--- src/rtl/match_scorekeeper_pkg.sv ---
// Shared types and codes for the match scorekeeper: FSM states, round result
// codes and the winner codes returned by the finish detector.
package match_scorekeeper_pkg;
  typedef enum logic [1:0] {ST_IDLE, ST_PLAY, ST_CHECK, ST_DONE} state_e;

  localparam logic [1:0] RES_BAD  = 2'b00;
  localparam logic [1:0] RES_P1   = 2'b01;
  localparam logic [1:0] RES_P2   = 2'b10;
  localparam logic [1:0] RES_DRAW = 2'b11;

  localparam logic [1:0] WIN_TIE  = 2'b01;
  localparam logic [1:0] WIN_P1   = 2'b10;
  localparam logic [1:0] WIN_P2   = 2'b11;
endpackage

--- src/rtl/match_scorekeeper_if.sv ---
// Round-result handshake between the judging logic (master) and the
// scorekeeper (slave).
interface match_scorekeeper_if;
  logic       result_valid;
  logic [1:0] result;
  logic       result_ready;

  modport master (output result_valid, output result, input result_ready);
  modport slave  (input result_valid, input result, output result_ready);
endinterface

--- src/rtl/match_scorekeeper_tally_counter.sv ---
// Saturation-free tally counter: synchronous clear wins over increment.
module tally_counter #(
  parameter int CNT_W = 4
) (
  input  logic             clk,
  input  logic             rst_n,
  input  logic             clr_i,
  input  logic             inc_i,
  output logic [CNT_W-1:0] cnt_o
);
  logic [CNT_W-1:0] cnt_q, cnt_d;

  always_comb begin
    cnt_d = cnt_q;
    if (clr_i)      cnt_d = '0;
    else if (inc_i) cnt_d = cnt_q + 1'b1;
  end

  always_ff @(posedge clk or negedge rst_n) begin
    if (!rst_n) cnt_q <= '0;
    else        cnt_q <= cnt_d;
  end

  assign cnt_o = cnt_q;
endmodule

--- src/rtl/match_scorekeeper.sv ---
// Best-of-9 scorekeeper: accepts one round result per handshake, feeds the
// tallies to the external finish detector and latches its verdict.
module match_scorekeeper
  import match_scorekeeper_pkg::*;
#(
  parameter int CNT_W      = 4,
  parameter int MAX_ROUNDS = 9
) (
  input  logic                 clk,
  input  logic                 rst_n,
  input  logic                 start,
  match_scorekeeper_if.slave   res_if,
  output logic [CNT_W-1:0]     round_o,
  output logic [CNT_W-1:0]     win_o,
  output logic [CNT_W-1:0]     lose_o,
  input  logic                 fin_i,
  input  logic [1:0]           winner_i,
  output logic                 busy,
  output logic                 match_done,
  output logic [1:0]           winner_o,
  output logic                 err_pulse
);
  state_e     state_q, state_d;
  logic [1:0] winner_q;
  logic       done_q, err_q;
  logic       accept, legal, restart, finish;

  assign accept  = (state_q == ST_PLAY) && res_if.result_valid;
  assign legal   = res_if.result inside {RES_P1, RES_P2, RES_DRAW};
  assign restart = start && ((state_q == ST_IDLE) || (state_q == ST_DONE));
  // Round cap backs up a detector that never raises fin.
  assign finish  = (state_q == ST_CHECK) &&
                   (fin_i || (round_o == CNT_W'(MAX_ROUNDS)));

  always_comb begin
    state_d = state_q;
    case (state_q)
      ST_IDLE:  if (start) state_d = ST_PLAY;
      ST_PLAY:  if (accept && legal) state_d = ST_CHECK;
      ST_CHECK: state_d = finish ? ST_DONE : ST_PLAY;
      ST_DONE:  if (start) state_d = ST_PLAY;
      default:  state_d = ST_IDLE;
    endcase
  end

  always_ff @(posedge clk or negedge rst_n) begin
    if (!rst_n) begin
      state_q  <= ST_IDLE;
      winner_q <= 2'b00;
      done_q   <= 1'b0;
      err_q    <= 1'b0;
    end else begin
      state_q <= state_d;
      done_q  <= (state_d == ST_DONE);
      err_q   <= accept && (res_if.result == RES_BAD);
      if (restart)     winner_q <= 2'b00;
      else if (finish) winner_q <= winner_i;
    end
  end

  tally_counter #(.CNT_W(CNT_W)) u_round (
    .clk(clk), .rst_n(rst_n), .clr_i(restart),
    .inc_i(accept && legal), .cnt_o(round_o));

  tally_counter #(.CNT_W(CNT_W)) u_win (
    .clk(clk), .rst_n(rst_n), .clr_i(restart),
    .inc_i(accept && (res_if.result == RES_P1)), .cnt_o(win_o));

  tally_counter #(.CNT_W(CNT_W)) u_lose (
    .clk(clk), .rst_n(rst_n), .clr_i(restart),
    .inc_i(accept && (res_if.result == RES_P2)), .cnt_o(lose_o));

  assign res_if.result_ready = (state_q == ST_PLAY);
  assign busy                = (state_q == ST_PLAY) || (state_q == ST_CHECK);
  assign match_done          = done_q;
  assign winner_o            = winner_q;
  assign err_pulse           = err_q;
endmodule
--- src/flat_wrapper.sv ---
// flat-port wrapper written by rule: the top's interface ports become plain ports
module match_scorekeeper_flat import match_scorekeeper_pkg::*;
#(
  parameter int CNT_W      = 4,
  parameter int MAX_ROUNDS = 9
)
  (clk, rst_n, start, round_o, win_o, lose_o, fin_i, winner_i, busy, match_done, winner_o, err_pulse, res_if_result_valid, res_if_result, res_if_result_ready);
  match_scorekeeper_if res_if_i ();
  input  logic clk;
  input  logic rst_n;
  input  logic start;
  output logic [CNT_W-1:0] round_o;
  output logic [CNT_W-1:0] win_o;
  output logic [CNT_W-1:0] lose_o;
  input  logic fin_i;
  input  logic [1:0] winner_i;
  output logic busy;
  output logic match_done;
  output logic [1:0] winner_o;
  output logic err_pulse;
  input wire logic [$bits(res_if_i.result_valid)-1:0] res_if_result_valid;
  input wire logic [$bits(res_if_i.result)-1:0] res_if_result;
  output wire logic [$bits(res_if_i.result_ready)-1:0] res_if_result_ready;
  assign res_if_i.result_valid = res_if_result_valid;
  assign res_if_i.result = res_if_result;
  assign res_if_result_ready = res_if_i.result_ready;
  match_scorekeeper #(.CNT_W(CNT_W), .MAX_ROUNDS(MAX_ROUNDS)) u_core (.clk(clk), .rst_n(rst_n), .start(start), .res_if(res_if_i), .round_o(round_o), .win_o(win_o), .lose_o(lose_o), .fin_i(fin_i), .winner_i(winner_i), .busy(busy), .match_done(match_done), .winner_o(winner_o), .err_pulse(err_pulse));
endmodule
--- config.mk ---
export PLATFORM = asap7
export DESIGN_NAME = match_scorekeeper_flat
export DESIGN_NICKNAME = d
export VERILOG_FILES = /design/src/rtl/match_scorekeeper_pkg.sv /design/src/rtl/match_scorekeeper_if.sv /design/src/rtl/match_scorekeeper_tally_counter.sv /design/src/rtl/match_scorekeeper.sv /design/src/flat_wrapper.sv
export SDC_FILE = /design/constraint.sdc
export NUM_CORES = 1
export LEC_CHECK = 0
export BUFFER_PORTS_ARGS = -buffer_cell BUFx2_ASAP7_75t_R
export CAP_MARGIN = 20
export CELL_PAD_IN_SITES_DETAIL_PLACEMENT = 1
export CELL_PAD_IN_SITES_GLOBAL_PLACEMENT = 2
export CORE_MARGIN = 2.5
export CORE_UTILIZATION = 31
export CORNER = TC
export DETAILED_ROUTE_END_ITERATION = 12
export HOLD_SLACK_MARGIN = 12.0
export PLACE_DENSITY = 0.79
export REMOVE_ABC_BUFFERS = 1
export SYNTH_ARGS = -nofsm -noshare
export SYNTH_HDL_FRONTEND = slang
export SYNTH_SLANG_ARGS = --single-unit
--- constraint.sdc ---
# times in ps, capacitances in fF
create_clock -name clk -period 210 [get_ports clk]
set_input_delay 10.5 -clock clk [delete_from_list [all_inputs] [get_ports clk]]
set_output_delay 10.5 -clock clk [all_outputs]
set_load 3 [all_outputs]
# == After elaboration in Yosys (flattened, before gate mapping) ==
# Index checks and enable logic that the tools add are counted.
# classes
add_sub_neg,3
n_mul,0
n_div,0
n_lt_le_gt_ge,0
eq_ne,8
shifts,0
muxes,12
n_bitwise,0
n_reduce_logical,18
# op_table
operator,count
4-bit two-way mux,6
4-bit by 1-bit adder with 4-bit output (second input constant),3
2-bit equality test (second input constant),5
2-bit two-way mux,5
2-bit nonzero test,4
1-bit logical AND,7
2-bit case mux with 3 select lines,1
2-bit by 1-bit equality test with 1-bit output (second input constant),2
4-bit equality test (second input constant),1
2-bit zero test,2
1-bit logical OR,3
3-bit nonzero test,1
2-bit OR reduction,1
# word_totals
register_bits,18
latchBits,0
mem_bits_rw,0
rom_bits,0
output_inout_bits,18
mem_count,0

# == Depth between registers and ports, before layout ==
# Gate-level depths: netlist of the first run.
# depth
ltp_word,6
depth_mapped,5
ltp_nobuf,4

# == Cells and area by module ==
# Synthesis of the first run repeated with hierarchy kept, for this count alone.
# unflattened
cells_unflattened,115
hier_area_um2,15.615
# by_module_without_submodules
module,n_inst,cells_each,area_each_um2,seq_area_each_um2
tally_counter,3,23,3.280,1.516
match_scorekeeper,1,46,5.774,2.274

# == Worst setup path before layout of the first run ==
# No wires, ideal clock.
# synth_path
path_type,register to register
startpoint,register u_core.state_q[0]
endpoint,register u_core.u_win.cnt_q[3] (netlist: u_core.u_win.cnt_o[3])
setup_time_ps,18.8
arrival_ps,214.6
slack_ps,-23.4
path_stages_with_launch,5
path_buffers,0
period_less_slack_ps,233.4
path_cell_list,DFFASRHQNx1 -> INVx3 -> AND5x1 -> AND5x1 -> OA21x2
# synth_via
elab_chain_cells,4
# synth_lines
item,line_no,text
start: declaration,match_scorekeeper.sv:23,"state_e state_q, state_d;"
start signal: assignment,match_scorekeeper.sv:53,state_q <= state_d;
"2-bit equality test, or another cell as far along",match_scorekeeper.sv:30,assign restart = start && ((state_q == ST_IDLE) || (state_q == ST_DONE));
1-bit logical OR or 1-bit logical AND (tied branches),"match_scorekeeper.sv:30, match_scorekeeper.sv:28",
1-bit logical AND (on tied branches),"match_scorekeeper.sv:30, match_scorekeeper.sv:67",
4-bit two-way mux or 2-bit nonzero test (tied branches),-,
end signal: assignment,match_scorekeeper_tally_counter.sv:21,else cnt_q <= cnt_d;
end: declaration,match_scorekeeper_tally_counter.sv:11,"logic [CNT_W-1:0] cnt_q, cnt_d;"
# Parallel ways exist; a longest one is shown, timed or not.
# A chain may end at the register's enable or synchronous reset.

# == Final worst setup path of the first run ==
# layout_path
startpoint,register u_core.state_q[0]
endpoint,register u_core.u_lose.cnt_q[3] (netlist: u_core.u_lose.cnt_o[3])
# layout_via
elab_chain_cells,4
# layout_lines
item,line_no
"2-bit equality test, or another cell as far along",match_scorekeeper.sv:30
1-bit logical OR or 1-bit logical AND (tied branches),"match_scorekeeper.sv:30, match_scorekeeper.sv:28"
1-bit logical AND (on tied branches),"match_scorekeeper.sv:30, match_scorekeeper.sv:71"
4-bit two-way mux or 2-bit nonzero test (tied branches),-
end signal: assignment,match_scorekeeper_tally_counter.sv:21
end: declaration,match_scorekeeper_tally_counter.sv:11
# Parallel ways exist; a longest one is shown, timed or not.

==> Flow_metrics.wiki, run 1 <==
{| class="wikitable"
! Metric !! Value
|-
| Outcome || finished, violations left
|-
| Violated checks || setup timing
|-
| Cell at the root of the clock tree || BUFx2_ASAP7_75t_R
|-
| DR vias || 1181
|-
| Arrival time at the worst endpoint || 254 ps
|-
| Least-Margin Pin Slew || 80.3 ps
|-
| Placed cell count || 203
|-
| Fraction of final layout cells sized beyond drive strength 1 || 0.491
|-
| Initial core utilization || 0.332
|-
| Layout overhead on the synthesized area || 45.5%
|-
| DP Worst Slack || -21.1 ps
|-
| Number of filler cells placed in the layout || 326
|-
| Slowest cell delay on critical path || 68 ps
|-
| Class of the tightest hold or removal check || input port to async pin
|-
| Final design instance area without fill || 21.5 µm²
|-
| Syn. warnings || 1
|-
| Setup tns final || -114 ps
|-
| Vertical die dimension || 11.9 µm
|-
| Cell depth of the worst setup path || 5
|-
| Static leakage power || 16.4 nW
|-
| Power, Total || 0.463 mW
|-
| Total Wirelength || 353 µm
|-
| Residual DRC count || 0
|-
| Final worst clock skew || 4.09 ps
|-
| Critical path type || flip-flop to flip-flop
|-
| DRC violation total after the first TritonRoute iteration || 41
|-
| Worst path required time || 242 ps
|-
| Core box area || 44.4 µm²
|-
| Startpoint class of the critical path || flip-flop
|-
| Router iterations before antenna repair || 2
|-
| Avg Cell Area, Syn || 0.141 µm²
|-
| Via count of the first global-routing pass || 1229
|-
| Count of input and output buffers || 26
|-
| Worst-path clk slew || 34 ps
|-
| Average via count per standard cell || 5.34
|-
| Cell repeated most along the worst path || BUFx3_ASAP7_75t_R
|-
| Post-synthesis cell count || 105
|-
| M4 Track Usage GR || 0.0129
|-
| Maximum level of the CTS H-tree || 1
|-
| Post-route ant nets || 0
|-
| Layout net count || 183
|-
| RSZ-0062 raised after global routing || yes
|-
| Die boundary width || 11.9 µm
|-
| Setup slack of the worst register-to-register path || -13 ps
|-
| Global-route wire length before repair || 573 µm
|-
| CTS tree || built
|-
| Yosys reg bits || 18
|-
| Number of distinct library cells after synthesis || 28
|-
| Most utilized layer in the global route result || M3
|-
| Wire length per cell after detailed routing || 1.60 µm
|-
| Critical Path Slowest Stage Cell || DFFASRHQNx1_ASAP7_75t_R
|-
| Final WS setup || -12.7 ps
|-
| Max clock buf depth || 2
|-
| Pin count of the biggest net entering global routing || 19
|-
| Worst reg2reg path startpoint || u_core.state_q[0]
|-
| Synthesized area || 14.8 µm²
|-
| Global Route M3 Usage || 0.0677
|-
| Number of ports placed on the die boundary || 27
|-
| Cell Area, Placed || 19.5 µm²
|-
| Max-slew violations || 0
|-
| PD cells || 21600 nW/µm²
|-
| Worst max-slew margin expressed relative to the limit || 0.749
|-
| Clock Sink Count || 18
|-
| Detailed-placement wirelength estimate || 286 µm
|-
| Max-capacitance violation count || 0
|-
| Diode insertion count for antenna repair || 0
|-
| Number of buffers and inverters on the critical path || 2
|-
| Top cell family by delay on the critical path || flip-flops
|-
| Hold Fails Final Rpt || 0
|-
| Weighted congestion reported at the end of routability-driven placement || 0.517
|-
| Gr ovfl total || 0
|-
| Capture instance of the worst register-to-register path || u_core.u_lose.cnt_o[3]
|-
| Number of failing setup endpoints in the final timing report || 15
|-
| Final standard cell count with taps included and fillers excluded || 221
|-
| Die Footprint || 142 µm²
|-
| Post-layout utilization of the core || 0.483
|-
| Number of buffers created by CTS || 3
|-
| Post-route clock period utilization || 1.06
|-
| M2 track demand over resource in global routing || 0.0575
|-
| Post-layout minimum cycle time || 223 ps
|-
| Fraction of the yosys area taken by sequential cells || 0.462
|-
| Clk Latency, worst-skew pair || 46 ps
|-
| Total global-route track usage || 0.0315
|-
| Critical path, cell by cell || BUFx3 > XNOR2x2 > NAND2x1 > BUFx3 > AND3x2
|-
| Hold Slack || 11.9 ps
|-
| Timing-limited maximum frequency || 4490 MHz
|-
| Worst setup EP type || flip-flop
|-
| Highest fanout seen on the critical path || 8
|-
| Number of core rows || 24
|-
| Maximum resistive drop on vdd || 3.23 mV
|-
| Depth of the most critical reg-to-reg path || 5
|}
[worst register-to-register path, stage by stage, from the launching register on]
cell	delay [ps]
DFFASRHQNx1_ASAP7_75t_R	68
BUFx3_ASAP7_75t_R	27
XNOR2x2_ASAP7_75t_R	38
NAND2x1_ASAP7_75t_R	17
BUFx3_ASAP7_75t_R	29
AND3x2_ASAP7_75t_R	31
[how the worst max path moves through the flow]
stage	from	end	slack, ps
6_report	u_core.state_q[0]	u_core.u_lose.cnt_o[3]	-13
5_1_grt	u_core.state_q[0]	u_core.u_lose.cnt_o[3]	-20
4_1_cts	u_core.state_q[0]	u_core.u_lose.cnt_o[3]	-13
3_5_place_dp	u_core.state_q[0]	u_core.u_win.cnt_o[3]	-21
3_3_place_gp	u_core.state_q[0]	u_core.u_lose.cnt_o[3]	-18
2_1_floorplan	u_core.state_q[1]	u_core.winner_o[0]	-25
[cell families (layout without fill, tap and decap cells)]
kind of cell,Yosys count,count (layout),synth area share
other,1,18,0.00296
buffers and inverters,25,76,0.0850
AOI/OAI and AO/OA,18,18,0.150
and+or+nand+nor,39,39,0.255
DFF,18,18,0.462
xor gates and xnor gates,4,4,0.0445
[routing by layer]
metal  up-vias  part of all wire  routed length (µm)
M1         472                 -                   -
M2         635              0.35                 123
M3          51              0.52                 184
M4          23             0.068                  24
M5           0             0.057                  20
M6           0                 0                   0
M7           -                 0                   0
[state kept, by name, indices dropped and copies added, names as in the netlist]
signal,count
u_core.state_q,2
u_core.err_pulse,1
u_core.winner_o,2
u_core.u_round.cnt_o,4
u_core.u_win.cnt_o,4
u_core.u_lose.cnt_o,4
u_core.match_done,1
[cell usage in the layout (no fill, tap or decap), drive strengths merged]
cell / count
AND2: 9
AND3: 7
AND4: 4
AND5: 3
AO21: 6
AO31: 1
AOI21: 1
BUF: 53
DFFASRHQN: 18
INV: 23
NAND2: 2
NOR2: 1
OA21: 2
OA211: 3
OA31: 2
OAI21: 3
OR2: 2
OR3: 6
OR4: 1
OR5: 4
TIEHI: 18
XNOR2: 4
[timing repair]
| item | in CTS | in global routing |
|---|---|---|
| pin swaps | 8 | 1 |
| endpoints found under the setup margin | 16 | 16 |
| gates resized for setup | 7 | 0 |
| hold buffers | 13 | 0 |
| endpoints found under the hold margin | 27 | 0 |
| setup buffers | 1 | 0 |
[where the power goes]
| part | switching [mW] | internal (mW) |
|---|---|---|
| registers | 0.0172 | 0.112 |
| logic | 0.139 | 0.131 |
| clock network | 0.0336 | 0.0307 |
[synth_stat cells]
cell | number | area [µm²]
AND2x2_ASAP7_75t_R | 9 | 0.787
AND3x1_ASAP7_75t_R | 5 | 0.437
AND3x2_ASAP7_75t_R | 2 | 0.204
AND4x1_ASAP7_75t_R | 3 | 0.306
AND4x2_ASAP7_75t_R | 1 | 0.117
AND5x1_ASAP7_75t_R | 3 | 0.350
AO21x1_ASAP7_75t_R | 6 | 0.525
AO31x2_ASAP7_75t_R | 1 | 0.233
AOI21x1_ASAP7_75t_R | 1 | 0.117
BUFx3_ASAP7_75t_R | 2 | 0.175
DFFASRHQNx1_ASAP7_75t_R | 18 | 6.82
INVx1_ASAP7_75t_R | 21 | 0.919
INVx3_ASAP7_75t_R | 1 | 0.0729
INVx4_ASAP7_75t_R | 1 | 0.0875
NAND2x1_ASAP7_75t_R | 2 | 0.175
NOR2x1_ASAP7_75t_R | 1 | 0.0875
OA211x2_ASAP7_75t_R | 3 | 0.350
OA21x2_ASAP7_75t_R | 2 | 0.204
OA31x2_ASAP7_75t_R | 2 | 0.437
OAI21x1_ASAP7_75t_R | 3 | 0.350
OR2x2_ASAP7_75t_R | 2 | 0.175
OR3x1_ASAP7_75t_R | 6 | 0.525
OR4x2_ASAP7_75t_R | 1 | 0.117
OR5x1_ASAP7_75t_R | 3 | 0.350
OR5x2_ASAP7_75t_R | 1 | 0.131
TIEHIx1_ASAP7_75t_R | 1 | 0.0437
XNOR2x1_ASAP7_75t_R | 1 | 0.175
XNOR2x2_ASAP7_75t_R | 3 | 0.481
[cell type report]
cell class	instances	area [µm²]	area share
Sequential cell	18	6.82	0.318
Tap cell	48	1.40	0.0652
Inverter	23	1.08	0.0503
Tie cell	18	0.787	0.0367
Timing Repair Buffer	49	3.86	0.180
Clock buffer	4	0.394	0.0183
Multi-Input combinational cell	61	7.12	0.332
Power figures use the tool's default switching activity.
==> run 2: changes to the inputs <==
--- a/config.mk
+++ b/config.mk
@@ -5,14 +5,14 @@
 export SDC_FILE = /design/constraint.sdc
 export NUM_CORES = 1
 export LEC_CHECK = 0
-export BUFFER_PORTS_ARGS = -buffer_cell BUFx2_ASAP7_75t_R
 export CAP_MARGIN = 20
 export CELL_PAD_IN_SITES_DETAIL_PLACEMENT = 1
 export CELL_PAD_IN_SITES_GLOBAL_PLACEMENT = 2
 export CORE_MARGIN = 2.5
-export CORE_UTILIZATION = 31
+export CORE_UTILIZATION = 36
 export CORNER = TC
 export DETAILED_ROUTE_END_ITERATION = 12
+export DONT_BUFFER_PORTS = 1
 export HOLD_SLACK_MARGIN = 12.0
 export PLACE_DENSITY = 0.79
 export REMOVE_ABC_BUFFERS = 1
==> Flow_metrics.wiki, run 2 (synthesis gave the netlist of run 1 again) <==
{| class="wikitable"
! Metric !! Value
|-
| Critical path type || flip-flop to flip-flop
|-
| Final standard cell count with taps included and fillers excluded || 211 (-4.5%)
|-
| Class of the tightest hold or removal check || input port to flip-flop
|-
| Total global-route track usage || 0.0354 (+0.00396)
|-
| Flop pwr share || 0.287 (+0.008)
|-
| Proportion of power drawn by the clock network || 0.099 (-0.040)
|-
| Routed length on M2 || 138 µm (+12%)
|-
| Least-Margin Pin Slew || 82.6 ps (+2.32 ps)
|-
| Pin count of the biggest net entering global routing || 19 (unchanged)
|-
| Worst max-slew margin expressed relative to the limit || 0.742 (-0.00725)
|-
| Initial core utilization || 0.393 (+0.0611)
|-
| Diode insertion count for antenna repair || 0 (unchanged)
|-
| Via count of the first global-routing pass || 1202 (-2.2%)
|-
| Placed cell count || 183 (-9.9%)
|-
| Final WS setup || -17.6 ps (-4.90 ps)
|-
| Maximum level of the CTS H-tree || 1 (unchanged)
|-
| Post-layout utilization of the core || 0.553 (+0.0703)
|-
| Final worst clock skew || 3.42 ps (-0.678 ps)
|-
| Design internal power || 0.266 mW (-2.7%)
|-
| Clock Sink Count || 18 (unchanged)
|-
| Residual DRC count || 0 (unchanged)
|-
| DRC violation total after the first TritonRoute iteration || 32 (-22%)
|-
| Global-route wire length before repair || 601 µm (+4.9%)
|-
| Wire length per cell after detailed routing || 1.81 µm (+13%)
|-
| PD cells || 22000 nW/µm² (+1.9%)
|-
| Number of ports placed on the die boundary || 27 (unchanged)
|-
| Wire length on M3 || 190 µm (+3.3%)
|-
| Layout overhead on the synthesized area || 40.7%
|-
| Net switching share of the total power || 0.417 (+0.00756)
|-
| Max-capacitance violation count || 0 (unchanged)
|-
| Hold Fails Final Rpt || 0 (unchanged)
|-
| Die boundary width || 11.4 µm (-4.2%)
|-
| Static leakage power || 16.3 nW (-0.48%)
|-
| Count of input and output buffers || 0 (-100%)
|-
| Most used cells in the layout excluding fill and tap cells || BUFx2_ASAP7_75t_R (24), INVx1_ASAP7_75t_R (21), BUFx3_ASAP7_75t_R (19)
|-
| Post-route ant nets || 0 (unchanged)
|-
| Highest fanout seen on the critical path || 4 (-4)
|-
| Detailed-placement wirelength estimate || 285 µm (-0.38%)
|-
| Max-slew violations || 0 (unchanged)
|-
| Total Wirelength || 381 µm (+7.9%)
|-
| Vertical die dimension || 11.4 µm (-4.2%)
|-
| Switch Pwr || 0.190 mW (+0.43%)
|-
| Number of buffers created by CTS || 3 (unchanged)
|-
| Number of core rows || 22 (-8.3%)
|-
| Violated checks || setup timing
|-
| DR WL M4 || 27 µm (+13%)
|-
| Die Footprint || 130 µm² (-8.2%)
|-
| Worst-path clk slew || 29 ps (-5 ps)
|-
| Comb power frac || 0.615 (+0.033)
|-
| RSZ-0062 raised after global routing || yes
|-
| Timing-limited maximum frequency || 4390 MHz (-2.2%)
|-
| Layout net count || 178 (-2.7%)
|-
| Fraction of final layout cells sized beyond drive strength 1 || 0.467 (-0.0243)
|-
| Worst setup EP type || flip-flop
|-
| Router iterations before antenna repair || 2 (unchanged)
|-
| Highest Signal Layer || M5
|-
| Startpoint class of the critical path || flip-flop
|-
| Outcome || finished, violations left
|-
| Maximum resistive drop on vdd || 4.79 mV (+48%)
|-
| CTS tree || built
|-
| Post-layout minimum cycle time || 228 ps (+4.90 ps)
|-
| Gr ovfl total || 0 (unchanged)
|-
| Number of failing setup endpoints in the final timing report || 17 (+2)
|-
| Arrival time at the worst endpoint || 258 ps (+3 ps)
|-
| Setup slack of the worst register-to-register path || -18 ps (-5 ps)
|-
| Core box area || 37.5 µm² (-16%)
|-
| Cell at the root of the clock tree || BUFx2_ASAP7_75t_R
|-
| Most common cell after layout, fill and taps aside || BUFx2_ASAP7_75t_R
|-
| Clk Latency, worst-skew pair || 45 ps (-2 ps)
|-
| Weighted congestion reported at the end of routability-driven placement || 0.482 (-6.8%)
|-
| Average via count per standard cell || 5.85 (+9.5%)
|-
| Post-route clock period utilization || 1.08 (+0.0233)
|-
| Max clock buf depth || 2 (unchanged)
|-
| Worst path required time || 240 ps (-2 ps)
|-
| DR vias || 1235 (+4.6%)
|}
run 2: changes by cell type in the layout (fill, tap and decap cells not counted), sizes merged:
cell  previous run  this run
BUF             53        47
run 2: what timing repair did:
item,in CTS,in global routing
setup endpoints to repair,16,18
gates resized for setup,2,5
hold buffers,19,2
setup buffers,4,0
pin swaps,3,2
hold endpoints to repair,35,16
run 2: path summary, 6_finish.rpt:
check / start / to / depth (start not counted)
setup reg to reg: u_core.state_q[0] / u_core.u_win.cnt_o[3] / 4
max in group asynchronous: rst_n / u_core.u_round.cnt_o[1] / 4
hold reg to reg: u_core.u_round.cnt_o[0] / u_core.u_round.cnt_o[0] / 2
min in group asynchronous: rst_n / u_core.u_lose.cnt_o[3] / 4
hold / removal: winner_i[0] / u_core.winner_o[0] / 3
setup / recovery: u_core.state_q[0] / u_core.u_win.cnt_o[3] / 4
run 2: final cells by class:
class                   instances  area (µm²)
fillers                       281        16.8
flip-flops and latches         18        6.82
multi-input cells              61        6.82
repair buffers                 44        3.75
well taps                      44        1.28
inverters                      23        1.08
tie cells                      18       0.787
clock buffers                   3       0.219
run 2: stage by stage:
stage          total power [mW]  setup TNS (ps)  hold slack [ps]  setup slack, ps  cell area (µm²)
2_1_floorplan             0.292            -211            -10.7            -25.1             15.3
3_3_place_gp              0.370            -148            -10.0            -20.4             18.4
3_5_place_dp              0.372            -193            -10.0            -24.8             18.4
4_1_cts                   0.448            -180            -8.12            -15.7             20.4
5_1_grt                   0.476            -304             13.1            -23.4             20.8
6_report                  0.456            -212             14.4            -17.6             20.8
run 2: power by group through the flow:
stage / sequential [mW] / combinational (mW) / clock, mW
finish: 0.131 / 0.281 / 0.0450
global route: 0.133 / 0.295 / 0.0483
CTS: 0.131 / 0.270 / 0.0467
detailed placement: 0.140 / 0.232 / 0
global placement: 0.138 / 0.232 / 0
floorplan: 0.143 / 0.148 / 0
run 2: metal layers:
layer,track usage,vias up
M7,0,-
M6,0,0
M5,0.0165,0
M4,0.0146,22
M3,0.0750,62
M2,0.0654,690
M1,-,461
run 2: worst max-delay path, stage by stage (launching register included):
cell                     delay, ps
DFFASRHQNx1_ASAP7_75t_R         77
INVx3_ASAP7_75t_R               19
AND5x1_ASAP7_75t_R              50
AND5x1_ASAP7_75t_R              45
OA21x2_ASAP7_75t_R              22
